**src/rtl/mc_control.sv**
```systemverilog
// Multicycle MIPS control FSM: sequences FETCH/DECODE/EXECUTE/MEM/WB over a shared
// datapath and guards wait-stated memory accesses with a timeout abort.
module mc_control #(
  parameter int MEM_TIMEOUT = 255
) (
  input  logic       clk,
  input  logic       reset,
  input  logic [5:0] opcode,
  input  logic [5:0] funct,
  input  logic       zero,
  input  logic       mem_ready,
  output logic       mem_req,
  output logic       mem_write,
  output logic       i_or_d,
  output logic       ir_write,
  output logic       pc_en,
  output logic [1:0] pc_src,
  output logic       alu_src_a,
  output logic [1:0] alu_src_b,
  output logic       ext_zero,
  output logic [4:0] alu_control,
  output logic       reg_write,
  output logic       reg_dst,
  output logic       mem_to_reg,
  output logic       illegal_op,
  output logic       mem_timeout
);

  typedef enum logic [3:0] {
    FETCH, DECODE, MEMADR, MEMRD, MEMWB, MEMWR,
    RTYPE_EX, ALU_WB, BEQ, IMM_EX, IMM_WB, JUMP
  } state_t;

  localparam logic [5:0] OP_LW   = 6'b100011;
  localparam logic [5:0] OP_SW   = 6'b101011;
  localparam logic [5:0] OP_R    = 6'b000000;
  localparam logic [5:0] OP_BEQ  = 6'b000100;
  localparam logic [5:0] OP_ADDI = 6'b001000;
  localparam logic [5:0] OP_ANDI = 6'b001100;
  localparam logic [5:0] OP_ORI  = 6'b001101;
  localparam logic [5:0] OP_J    = 6'b000010;
  localparam logic [5:0] FN_ADD  = 6'b100000;
  localparam logic [5:0] FN_SUB  = 6'b100010;
  localparam logic [5:0] FN_AND  = 6'b100100;
  localparam logic [5:0] FN_OR   = 6'b100101;
  localparam logic [4:0] ALU_AND = 5'b00000;
  localparam logic [4:0] ALU_OR  = 5'b00001;
  localparam logic [4:0] ALU_ADD = 5'b00010;
  localparam logic [4:0] ALU_SUB = 5'b00110;
  localparam logic [7:0] TIMEOUT_LAST = 8'(MEM_TIMEOUT - 1);

  state_t     state;
  state_t     state_next;
  logic [7:0] wait_cnt;
  logic       in_mem;
  logic       timeout;
  logic       set_illegal;
  logic       req_raw;
  logic       write_raw;
  logic       ir_raw;
  logic       pc_write;
  logic       branch;
  logic       reg_write_raw;

  // Timeout fires in the last allowed request cycle unless mem_ready completes it.
  assign in_mem  = (state == FETCH) || (state == MEMRD) || (state == MEMWR);
  assign timeout = in_mem && !mem_ready && (wait_cnt == TIMEOUT_LAST);

  // Next-state selection and illegal-instruction detection.
  always_comb begin
    state_next  = state;
    set_illegal = 1'b0;
    case (state)
      FETCH: begin
        if (mem_ready) state_next = DECODE;
        else           state_next = FETCH;
      end
      DECODE: begin
        case (opcode)
          OP_LW, OP_SW:            state_next = MEMADR;
          OP_R:                    state_next = RTYPE_EX;
          OP_BEQ:                  state_next = BEQ;
          OP_ADDI, OP_ANDI, OP_ORI: state_next = IMM_EX;
          OP_J:                    state_next = JUMP;
          default: begin
            set_illegal = 1'b1;
            state_next  = FETCH;
          end
        endcase
      end
      MEMADR: begin
        if (opcode == OP_SW) state_next = MEMWR;
        else                 state_next = MEMRD;
      end
      MEMRD: begin
        if (mem_ready)    state_next = MEMWB;
        else if (timeout) state_next = FETCH;
        else              state_next = MEMRD;
      end
      MEMWR: begin
        if (mem_ready || timeout) state_next = FETCH;
        else                      state_next = MEMWR;
      end
      RTYPE_EX: begin
        case (funct)
          FN_ADD, FN_SUB, FN_AND, FN_OR: state_next = ALU_WB;
          default: begin
            set_illegal = 1'b1;
            state_next  = FETCH;
          end
        endcase
      end
      IMM_EX:  state_next = IMM_WB;
      default: state_next = FETCH;
    endcase
  end

  // Datapath controls decoded from the current state.
  always_comb begin
    req_raw       = 1'b0;
    write_raw     = 1'b0;
    i_or_d        = 1'b0;
    ir_raw        = 1'b0;
    pc_write      = 1'b0;
    branch        = 1'b0;
    pc_src        = 2'b00;
    alu_src_a     = 1'b0;
    alu_src_b     = 2'b00;
    ext_zero      = 1'b0;
    alu_control   = ALU_AND;
    reg_write_raw = 1'b0;
    reg_dst       = 1'b0;
    mem_to_reg    = 1'b0;
    case (state)
      FETCH: begin
        req_raw     = 1'b1;
        alu_src_b   = 2'b01;
        alu_control = ALU_ADD;
        ir_raw      = mem_ready;
        pc_write    = mem_ready;
      end
      DECODE: begin
        alu_src_b   = 2'b11;
        alu_control = ALU_ADD;
      end
      MEMADR: begin
        alu_src_a   = 1'b1;
        alu_src_b   = 2'b10;
        alu_control = ALU_ADD;
      end
      MEMRD: begin
        req_raw = 1'b1;
        i_or_d  = 1'b1;
      end
      MEMWB: begin
        reg_write_raw = 1'b1;
        mem_to_reg    = 1'b1;
      end
      MEMWR: begin
        req_raw   = 1'b1;
        write_raw = 1'b1;
        i_or_d    = 1'b1;
      end
      RTYPE_EX: begin
        alu_src_a = 1'b1;
        case (funct)
          FN_ADD:  alu_control = ALU_ADD;
          FN_SUB:  alu_control = ALU_SUB;
          FN_AND:  alu_control = ALU_AND;
          FN_OR:   alu_control = ALU_OR;
          default: alu_control = ALU_AND;
        endcase
      end
      ALU_WB: begin
        reg_write_raw = 1'b1;
        reg_dst       = 1'b1;
      end
      BEQ: begin
        alu_src_a   = 1'b1;
        alu_control = ALU_SUB;
        branch      = 1'b1;
        pc_src      = 2'b01;
      end
      IMM_EX: begin
        alu_src_a = 1'b1;
        alu_src_b = 2'b10;
        case (opcode)
          OP_ANDI: begin
            alu_control = ALU_AND;
            ext_zero    = 1'b1;
          end
          OP_ORI: begin
            alu_control = ALU_OR;
            ext_zero    = 1'b1;
          end
          default: alu_control = ALU_ADD;
        endcase
      end
      IMM_WB: reg_write_raw = 1'b1;
      JUMP: begin
        pc_write = 1'b1;
        pc_src   = 2'b10;
      end
      default: req_raw = 1'b0;
    endcase
  end

  // Strobes are forced low while reset is held, even though reset already selects FETCH.
  assign mem_req   = req_raw & ~reset;
  assign mem_write = write_raw & ~reset;
  assign ir_write  = ir_raw & ~reset;
  assign pc_en     = (pc_write | (branch & zero)) & ~reset;
  assign reg_write = reg_write_raw & ~reset;

  // State register, wait counter and sticky error flags.
  always_ff @(posedge clk or posedge reset) begin
    if (reset) begin
      state       <= FETCH;
      wait_cnt    <= 8'd0;
      illegal_op  <= 1'b0;
      mem_timeout <= 1'b0;
    end else begin
      state <= state_next;
      if (set_illegal) illegal_op  <= 1'b1;
      if (timeout)     mem_timeout <= 1'b1;
      // A fetch retry stays in FETCH, so the timeout itself must also clear the count.
      if (timeout || mem_ready || (state_next != state)) wait_cnt <= 8'd0;
      else if (in_mem)                                    wait_cnt <= wait_cnt + 8'd1;
    end
  end

endmodule
```
**config.mk**
```make
export PLATFORM = ihp-sg13g2
export DESIGN_NAME = mc_control
export DESIGN_NICKNAME = d
export VERILOG_FILES = /design/src/rtl/mc_control.sv
export SDC_FILE = /design/constraint.sdc
export NUM_CORES = 1
export LEC_CHECK = 0
export ABC_AREA = 1
export BUFFER_PORTS_ARGS = -buffer_cell sg13g2_buf_2
export CAP_MARGIN = 30
export CORE_MARGIN = 22
export CORE_UTILIZATION = 40
export CTS_CLUSTER_SIZE = 8
export DETAILED_ROUTE_END_ITERATION = 10
export PLACE_DENSITY = 0.63
export SETUP_SLACK_MARGIN = 0.3
export SYNTH_ARGS = -nofsm -noshare
export SYNTH_HDL_FRONTEND = slang
export SYNTH_SLANG_ARGS = --single-unit
```
**constraint.sdc**
```tcl
create_clock -name clk -period 2.4 [get_ports clk]
set_clock_uncertainty 0.2 [all_clocks]
set_input_delay 0.48 -clock clk [delete_from_list [all_inputs] [get_ports clk]]
set_output_delay 0.48 -clock clk [all_outputs]
set_load 0.02 [all_outputs]
```
-- After elaboration in Yosys (flattened, before gate mapping)
Cells that the tools add are included.
W data, S select, Z words.
- bits in registers: 14
- output and inout bits: 21
- input bits: 16
- word-level logic and storage cells: 88
- add/subtract/negate cells: 1
- bitwise gates (word level): 8
- equality and inequality tests: 24
- multiplexer cells: 30
- reductions and logical operators: 21
- operator list (operator ; count):
    $eq A6 B6 Y1 const B ; 6
    $pmux W4 S7 ; 1
    $pmux W4 S5 ; 1
    $eq A6 B4 Y1 const B ; 3
    $eq A4 B3 Y1 const B ; 4
    $eq A4 B4 Y1 const B ; 4
    $mux W8 ; 2
    $mux W1 ; 14
    $mux W3 ; 4
    $pmux W3 S4 ; 1
    $reduce_or A3 Y1 ; 4
    $pmux W3 S3 ; 1
    $add A8 B1 Y8 const B ; 1
    $eq A4 B2 Y1 const B ; 2
    $eq A8 B8 Y1 const B ; 1
    $pmux W2 S2 ; 2
    $reduce_or A2 Y1 ; 4
    $reduce_or A4 Y1 ; 2
    $reduce_or A8 Y1 ; 1
    $and A1 B1 Y1 ; 6
    $eq A6 B2 Y1 const B ; 1
    $eq A6 B3 Y1 const B ; 1
    $logic_not A6 Y1 ; 1
    $pmux W2 S3 ; 1
    other kinds (11) ; 16

-- Depth between registers and ports, before layout
Gate-level depths: netlist of the first run.
- depth in word-level cells: 11
- depth in mapped cells: 12
- depth with buffers taken out: 12

-- Least setup slack after synthesis of the first run
No wires, ideal clock.
- path kind: input port to output port
- start point: input opcode[4]
- end point: output alu_control[0]
- required time: 1720 ps
- arrival: 1092 ps
- stages on the path: 6
- path buffers: 0
- setup slack: 628 ps
- path through: nor2_2 nor2b_1 nand2_1 nor2_1 nand2_1 nand2_1
- word-level cells in the longest chain between the ends: 3
- elaborated cells on any way between the ends: 4
- classes of those cells: eq/ne: 2; mux: 2
- RTL lines (element ; line ; source):
    from (decl) ; 8 ; input logic [5:0] opcode,
    $eq A6 B4 Y1 ; 187 ; case (opcode)
    $pmux W2 S2 (*) ; 187 ;
    $pmux W3 S4 (*) ; 134 ; case (state)
    to (decl) ; 21 ; output logic [4:0] alu_control,
Every way passes the cells marked *; elsewhere a longest branch is shown, timed or not.

-- Final worst setup path of the first run
Ends and elaborated chain as after synthesis.

==> results of run 1 <==
==> layout by cell type, fill, tap and decap left out, drive strengths merged <==
| cell type | instances |
|---|---|
| nand4 | 2 |
| xnor2 | 6 |
| o21ai | 2 |
| nand3b | 2 |
| and2 | 3 |
| nand3 | 14 |
| nor3 | 10 |
| buf | 38 |
| nand2 | 49 |
| or2 | 1 |
| a21oi | 7 |
| nor2b | 4 |
| nand2b | 4 |
| inv | 24 |
| a22oi | 1 |
| xor2 | 1 |
| tielo | 2 |
| nor2 | 32 |
| nor4 | 1 |
| dfrbpq | 14 |
==> synthesized netlist by cell type (3+ instances only) <==
master,number,area share
inv_2,4,0.014
nand2b_1,4,0.017
nor2_2,6,0.031
and2_1,3,0.013
a21oi_1,7,0.031
nand2_2,9,0.047
xnor2_1,6,0.042
nor3_1,10,0.044
dfrbpq_1,14,0.33
nor2b_1,4,0.017
nor2_1,26,0.091
inv_1,20,0.052
nand2_1,40,0.14
nand3_1,14,0.061
==> state kept, by name, summed over array words and instances (netlist names) <==
register and count:
wait_cnt 8, state 4, mem_timeout 1, illegal_op 1
==> power breakdown <==
group	switching, mW	internal, mW	total (mW)
logic	0.183	0.0976	0.281
clock network	0.0463	0.0462	0.0926
registers	0.0189	0.346	0.365
==> routing by layer <==
layer | vias to the layer above | global-route usage | share of wire | wire [microns]
Metal4 | 0 | 0 | 0.015 | 68
Metal1 | 645 | - | - | -
Metal2 | 503 | 0.122 | 0.57 | 2570
Metal3 | 14 | 0.0695 | 0.41 | 1870
Metal5 | - | 0 | 0 | 0
==> how the worst max path moves through the flow <==
stage / start / endpoint / slack, ps / depth (start not counted)
after detailed placement: funct[3] / wait_cnt[4] / 490 / 10
after global routing: opcode[4] / alu_control[0] / 500 / 8
after CTS: opcode[4] / alu_control[0] / 550 / 8
after global placement: opcode[4] / alu_control[0] / 550 / 8
after floorplan: opcode[4] / alu_control[0] / 630 / 6
final: opcode[4] / alu_control[0] / 560 / 8
==> area by class of cell <==
| type | instances | share of cell area |
|---|---|---|
| tie cells | 2 | 0.00600 |
| clock buffers | 3 | 0.0180 |
| repair buffers | 35 | 0.131 |
| flip-flops and latches | 14 | 0.284 |
| inverters | 24 | 0.0570 |
| multi-input cells | 139 | 0.505 |
==> per-stage QoR <==
stage | setup slack, ps | hold WS (ps) | std cells | utilization
global placement | 555 | 72.8 | 214 | 0.488
global route | 501 | 103 | 217 | 0.497
floorplan | 628 | 75.5 | 182 | -
CTS | 548 | 91.3 | 217 | 0.497
finish | 562 | 89.0 | 217 | 0.497
detailed placement | 493 | 75.2 | 214 | 0.488
==> worst register-to-register path, stage by stage, from the launching register on <==
cell and delay, ps:
dfrbpq_1 270, nor2_1 90, nand2_1 70, nand3_1 130
nand2_2 80, nand3_1 90, a21oi_1 80, nand3_1 290
nor3_1 190
==> kinds of logic after synthesis <==
family          Yosys count  synth area share
buf+inv                  27            0.0778
compound gates           10            0.0446
other cells               1           0.00350
xor+xnor                  7            0.0490
simple gates            122             0.495
flops                    14             0.330
==> run_results.csv, run 1 <==
group,metric,value,unit
status,run_status,"complete, no violations",
worst_setup_path,cp_slowest_cell,"nor2b_1",
die,row_count,18,
sta,setup-tns-final,0,ps
clock_tree,ctsHoldBuffers,0,
die,fp.coreArea,4870,sq um
die,ios,37,
placed_design,place.gp.congestion,0.509,
synth,synthCells,181,
clock_tree,clk_pin_slew,50,ps
die,die_w,116,microns
placed_design,port_buffers,34,
worst_setup_path,r2r_cells,8,
grt,grt_max_degree,9,
worst_setup_path,worstPathArrival,1160,ps
worst_setup_path,crit_family,"simple AND/OR/NAND/NOR gates",
worst_setup_path,crit_top_cell,"nand2_1",
die,taps,0,
worst_setup_path,crit_chain,"buf_2 -> nor2_2 -> nor2b_1 -> nand2_1 -> nor2_1 -> nand2_1 -> nand2_1 -> buf_2",
clock_tree,cts_resized,0,
flow_run,maxCapViolCount,0,
routing,wire_per_inst,20.7,microns
power_and_ir_drop,p_leak,158,nW
sta,drv_slew,0,
clock_tree,clock_tree.buffer_depth,2,
sta,fmax,544,MHz
sta,period_share,0.766,
worst_setup_path,critPathRequiredTime,1720,ps
power_and_ir_drop,ir_drop,3.43,mV
power_and_ir_drop,p_per_area,305,nW/um^2
synth,synth_cell_types,24,
routing,drc,0,
worst_setup_path,crit_path_max_fanout,4,
die,start_util,0.427,
power_and_ir_drop,power,738,uW
grt,grt_pass1_wl,7.26,mm
clock_tree,numCtsBuffers,3,
final_layout,fillers,320,
grt,grtUsageTotal,0.0462,
routing,routed_wl,4.50,mm
worst_setup_path,worstSetupPathType,"in -> out",
routing,drt-initial-drc-count,50,
final_layout,drive_above_1_share,0.258,
sta,hold_viol_final,0,
grt,grt_overflow,0,
final_layout,area_growth,16.5,%
routing,firstDrtPassIters,4,
clock_tree,cts_tree,"done",
clock_tree,clock_latency,170,ps
worst_setup_path,reg2reg_from,"state[1]",
routing,vias_per_cell,5.35,
routing,vias,1162,
synth,yosysSeqAreaShare,0.330,
sta,rsz0062_at_grt,"false",
sta,finalCriticalPeriod,1840,ps
placed_design,dpl_cell_area,2380,sq um
synth,ys_ff_latch,14,
clock_tree,postCtsSetupBuffers,0,
routing,drt.antenna.violating_nets,0,
synth,syn_avg_cell_area,11.5,sq um
worst_setup_path,max_stage_delay,140,ps
die,dieArea,13500,sq um
grt,antenna_found_initial,0,
min_path,min_from,"illegal_op",
sta,slew_headroom,0.874,
sta,tightest_slew,316,ps
final_layout,num_antenna_cells,0,
synth,synth_area,2080,sq um
worst_setup_path,path_buf_inv,2,
grt,grt_pass1_vias,1225,
worst_setup_path,startpoint_type,"input pin",
placed_design,dp_hpwl,3.87,mm
worst_setup_path,rr_endpoint,"wait_cnt[4]",
min_path,holdCritPathClass,"reg -> reg",
synth,yosys_warnings,1,
sta,setup_viol,0,
clock_tree,htree_num_levels,1,
die,die_h,116,microns
synth,synth-main-ff-cell,"dfrbpq_1",
min_path,whs_path_depth,1,
final_layout,fin_nets,235,
clock_tree,numClockSinks,14,
sta,drv_fanout,0,
min_path,min_to,"illegal_op",
final_layout,multiInputGateArea,1220,sq um
clock_tree,cts-root-buf,"buf_4",
worst_setup_path,worstSetupEndpointType,"output pin",
final_layout,regArea,686,sq um
worst_setup_path,rrSetupSlack,770,ps
final_layout,fin_area,2420,sq um
(Power assumes the default switching activity.)
==> inputs of run 2 (changes only) <==
==> constraint.sdc (replaced) <==
create_clock -name clk -period 1.72 [get_ports clk]
set_clock_uncertainty 0.2 [all_clocks]
set_input_delay 0.344 -clock clk [delete_from_list [all_inputs] [get_ports clk]]
set_output_delay 0.344 -clock clk [all_outputs]
set_load 0.02 [all_outputs]
==> run_results.csv, run 2 (same netlist as run 1, synthesis figures left out) <==
group,metric,value,unit
worst_setup_path,crit_path_max_fanout,4,
routing,drc,0,
sta,setup-tns-final,0,ps
final_layout,fin_nets,262,
power_and_ir_drop,p_leak,136,nW
final_layout,reg_top3,"wait_cnt: 8 flops, state: 4 flops",
grt,grt_pass1_vias,1322,
final_layout,final_common_cell,"buf_2",
routing,routed_wl,5.11,mm
worst_setup_path,max_stage_delay,220,ps
routing,drt-initial-drc-count,83,
die,die_h,116,microns
sta,finalCriticalPeriod,1520,ps
placed_design,dp_hpwl,3.87,mm
final_layout,largest-register,"wait_cnt",
final_layout,drive_above_1_share,0.447,
power_and_ir_drop,ir_drop,2.84,mV
final_layout,instances_no_fill,244,
clock_tree,numClockSinks,14,
clock_tree,clk_pin_slew,50,ps
clock_tree,numCtsBuffers,3,
grt,grt_max_degree,9,
grt,antenna_found_initial,0,
worst_setup_path,startpoint_type,"flop",
placed_design,port_buffers,34,
power_and_ir_drop,p_per_area,424,nW/um^2
sta,rsz0062_at_grt,"true",
final_layout,area_growth,39.1,%
die,row_count,18,
die,start_util,0.427,
sta,setup_viol,0,
sta,slew_headroom,0.913,
worst_setup_path,critPathRequiredTime,1180,ps
sta,period_share,0.886,
die,ios,37,
die,fp.coreArea,4870,sq um
die,die_w,116,microns
clock_tree,cts-root-buf,"buf_4",
placed_design,place.gp.congestion,0.514,
sta,hold_viol_final,0,
routing,drt.antenna.violating_nets,0,
worst_setup_path,cp_slowest_cell,"dfrbpq_2",
flow_run,maxCapViolCount,0,
routing,vias_per_cell,5.25,
worst_setup_path,worstSetupEndpointType,"output pin",
die,taps,0,
clock_tree,ctsHoldBuffers,0,
clock_tree,htree_num_levels,1,
min_path,holdCritPathClass,"reg -> reg",
worst_setup_path,worstSetupPathType,"reg -> out",
grt,grt_overflow,0,
routing,firstDrtPassIters,4,
worst_setup_path,crit_chain,"buf_2 -> buf_1 -> nor3_1 -> a21oi_1 -> a21oi_1 -> buf_2",
routing,vias,1282,
status,run_status,"complete, no violations",
sta,tightest_slew,219,ps
clock_tree,clock_latency,170,ps
worst_setup_path,crit_family,"buffers and inverters",
sta,drv_slew,0,
final_layout,final_cell_mix,"buf_2 (35), nand2_2 (26), nand2_1 (23), buf_1 (22), nor2_2 (17)",
routing,wire_per_inst,20.9,microns
clock_tree,cts_tree,"done",
clock_tree,clock_tree.buffer_depth,2,
final_layout,num_antenna_cells,0,
worst_setup_path,path_buf_inv,3,
final_layout,largest_reg_flops,8,
sta,fmax,656,MHz
grt,grt_pass1_wl,7.88,mm
grt,grtUsageTotal,0.0498,
sta,drv_fanout,0,
final_layout,final_core_util,0.593,
placed_design,placed_cells,216,
die,dieArea,13500,sq um
worst_setup_path,worstPathArrival,980,ps
==> run 2: layer usage <==
layer	vias up	wire length [microns]	track usage
Metal5	-	0	0
Metal4	0	89	0
Metal3	18	2030	0.0726
Metal2	563	2990	0.135
Metal1	701	-	-
==> run 2: what timing repair did <==
action	4_1_cts	5_1_grt
pin swaps	12	14
setup buffers	17	8
hold endpoints to repair	0	0
resized for setup	35	20
cloned	0	0
setup endpoints to repair	20	20
==> run 2: path summary, 6_finish.rpt <==
path | start | end | cells past startpoint | slack [ps]
setup / recovery | state[2] | pc_en | 6 | 200
max in group asynchronous | reset | wait_cnt[3] | 4 | 580
min in group asynchronous | reset | state[0] | 3 | 480
hold / removal | mem_timeout | mem_timeout | 1 | 90
hold reg to reg | mem_timeout | mem_timeout | 1 | 90
setup reg to reg | state[2] | wait_cnt[1] | 14 | 230
==> run 2: layout make-up <==
type                       count  area [sq um]
fill                         293          1980
multi-input combinational    139          1390
sequential                    14           693
timing repair buffer          62           595
inverter                      24           154
clock buffer                   3          43.5
tie                            2          14.5
==> run 2: power breakdown <==
group | switching [mW] | internal [mW]
Clock | 0.0665 | 0.0645
Combinational | 0.333 | 0.239
Sequential | 0.0344 | 0.487
Total | 0.434 | 0.791
==> run 2: per-stage QoR <==
stage	setup WS, ps	instance area [sq um]	hold slack [ps]	total power, mW
4_1_cts	235	2740	92.2	1.17
2_1_floorplan	311	2090	75.5	0.782
3_3_place_gp	111	2400	73.9	0.904
5_1_grt	131	2890	97.0	1.29
6_report	196	2890	87.1	1.22
3_5_place_dp	67.9	2400	75.5	0.909
==> inputs of run 3 (changes only) <==
==> constraint.sdc (replaced) <==
create_clock -name clk -period 1.7 [get_ports clk]
set_clock_uncertainty 0.2 [all_clocks]
set_input_delay 0.34 -clock clk [delete_from_list [all_inputs] [get_ports clk]]
set_output_delay 0.34 -clock clk [all_outputs]
set_load 0.02 [all_outputs]
==> run_results.csv, run 3 (same netlist as run 1, synthesis figures left out) <==
group,metric,value,unit
worst_setup_path,worstPathArrival,1000,ps
worst_setup_path,startpoint_type,"flop",
routing,drt.antenna.violating_nets,0,
worst_setup_path,worstSetupPathType,"reg -> out",
sta,slew_headroom,0.913,
clock_tree,ctsHoldBuffers,0,
routing,firstDrtPassIters,4,
worst_setup_path,rr_endpoint,"mem_timeout",
final_layout,final_cell_mix,"buf_2 (35), buf_1 (32), nand2_1 (26), nand2_2 (23)",
grt,grt_overflow,0,
power_and_ir_drop,p_leak,136,nW
final_layout,largest-register,"wait_cnt",
die,row_count,18,
worst_setup_path,critPathRequiredTime,1160,ps
routing,routed_wl,5.39,mm
sta,period_share,0.908,
sta,timing.final.ws_setup,157,ps
final_layout,reg_top3,"wait_cnt: 8 flops, state: 4 flops",
sta,hold_viol_final,0,
grt,grt_pass1_vias,1374,
clock_tree,clock_latency,180,ps
die,taps,0,
routing,vias_per_cell,5.34,
routing,vias,1378,
placed_design,place.gp.congestion,0.514,
die,die_h,116,microns
sta,fmax,648,MHz
final_layout,num_antenna_cells,0,
worst_setup_path,r2r_cells,14,
sta,tightest_slew,217,ps
final_layout,instances_no_fill,258,
final_layout,area_growth,45.4,%
clock_tree,clock_tree.buffer_depth,2,
sta,drv_fanout,0,
die,ios,37,
grt,grt_pass1_wl,8.55,mm
routing,drc,0,
sta,setup-tns-final,0,ps
placed_design,port_buffers,34,
die,start_util,0.427,
final_layout,drive_above_1_share,0.426,
grt,antenna_found_initial,0,
final_layout,fin_nets,276,
sta,drv_slew,0,
die,fp.coreArea,4870,sq um
worst_setup_path,crit_end,"pc_en",
power_and_ir_drop,p_per_area,407,nW/um^2
flow_run,maxCapViolCount,0,
die,die_w,116,microns
clock_tree,cts-root-buf,"buf_4",
sta,finalCriticalPeriod,1540,ps
placed_design,place_ws,71.6,ps
placed_design,placed_cells,216,
sta,setup_viol,0,
grt,grt_max_degree,9,
clock_tree,cts_tree,"done",
clock_tree,numClockSinks,14,
die,dieArea,13500,sq um
routing,wire_per_inst,20.9,microns
worst_setup_path,worstSetupEndpointType,"output pin",
clock_tree,numCtsBuffers,3,
sta,rsz0062_at_grt,"true",
grt,grtUsageTotal,0.0551,
worst_setup_path,crit_path_max_fanout,5,
final_layout,final_common_cell,"buf_2",
worst_setup_path,reg2reg_from,"state[2]",
final_layout,fin_area,3020,sq um
clock_tree,clk_pin_slew,50,ps
power_and_ir_drop,power,1.23,mW
min_path,holdCritPathClass,"reg -> reg",
placed_design,dpl_cell_area,2410,sq um
power_and_ir_drop,ir_drop,9.35,mV
worst_setup_path,rrSetupSlack,190,ps
final_layout,largest_reg_flops,8,
clock_tree,htree_num_levels,1,
routing,drt-initial-drc-count,167,
worst_setup_path,setup.worst_path.start,"state[2]",
placed_design,dp_hpwl,3.92,mm
status,run_status,"complete, no violations",
run 3: cell count changes in the layout (fill, tap and decap cells not counted):
cell     change
inv_4        -2
nor2_1       +1
nand2_2      -3
buf_8        +2
nand2_1      +3
inv_2        +2
nor2_2       -1
buf_1       +10
buf_4        +2
nor2b_2      +1
nor2b_1      -1
run 3: timing repair:
action | in CTS | in global routing
setup buffers | 32 | 7
pin swaps | 21 | 3
endpoints found under the setup margin | 19 | 22
resized for setup | 42 | 12
run 3: stage by stage:
step	hold slack, ps	util
after global routing	109	0.620
after CTS	86.8	0.594
after floorplan	75.5	-
after global placement	73.8	0.494
after detailed placement	78.3	0.494
final	82.9	0.620
run 3: routing by layer:
metal | global-route usage | up-vias | share of wire | routed length (microns)
Metal2 | 0.151 | 607 | 0.58 | 3120
Metal3 | 0.0788 | 42 | 0.39 | 2080
Metal1 | - | 729 | - | -
Metal4 | 0 | 0 | 0.035 | 187
Metal5 | 0 | - | 0 | 0
run 3: how the worst min path moves through the flow:
| stage | start | cells past startpoint | end |
|---|---|---|---|
| 2_1_floorplan | wait_cnt[0] | 1 | wait_cnt[0] |
| 3_3_place_gp | mem_timeout | 1 | mem_timeout |
| 3_5_place_dp | illegal_op | 1 | illegal_op |
| 4_1_cts | illegal_op | 1 | illegal_op |
| 5_1_grt | illegal_op | 1 | illegal_op |
| 6_report | illegal_op | 1 | illegal_op |
run 3: report_power, final:
group / internal (mW) / switching, mW
logic: 0.245 / 0.330
clock network: 0.0651 / 0.0643
registers: 0.493 / 0.0309
total: 0.803 / 0.425
run 3: worst max-delay path, stage by stage (launching register included):
cell and delay (ps):
dfrbpq_2 220, nor2_2 120, buf_1 110, nand2_2 60, nor2_2 90, inv_2 50
a21oi_1 70, buf_2 110
run 3: layout make-up:
type                            instances  area (sq um)
Clock buffer                            3          43.5
Inverter                               24           147
Sequential cell                        14           693
Fill cell                             261          1850
Timing Repair Buffer                   76           744
Multi-Input combinational cell        139          1380
Tie cell                                2          14.5
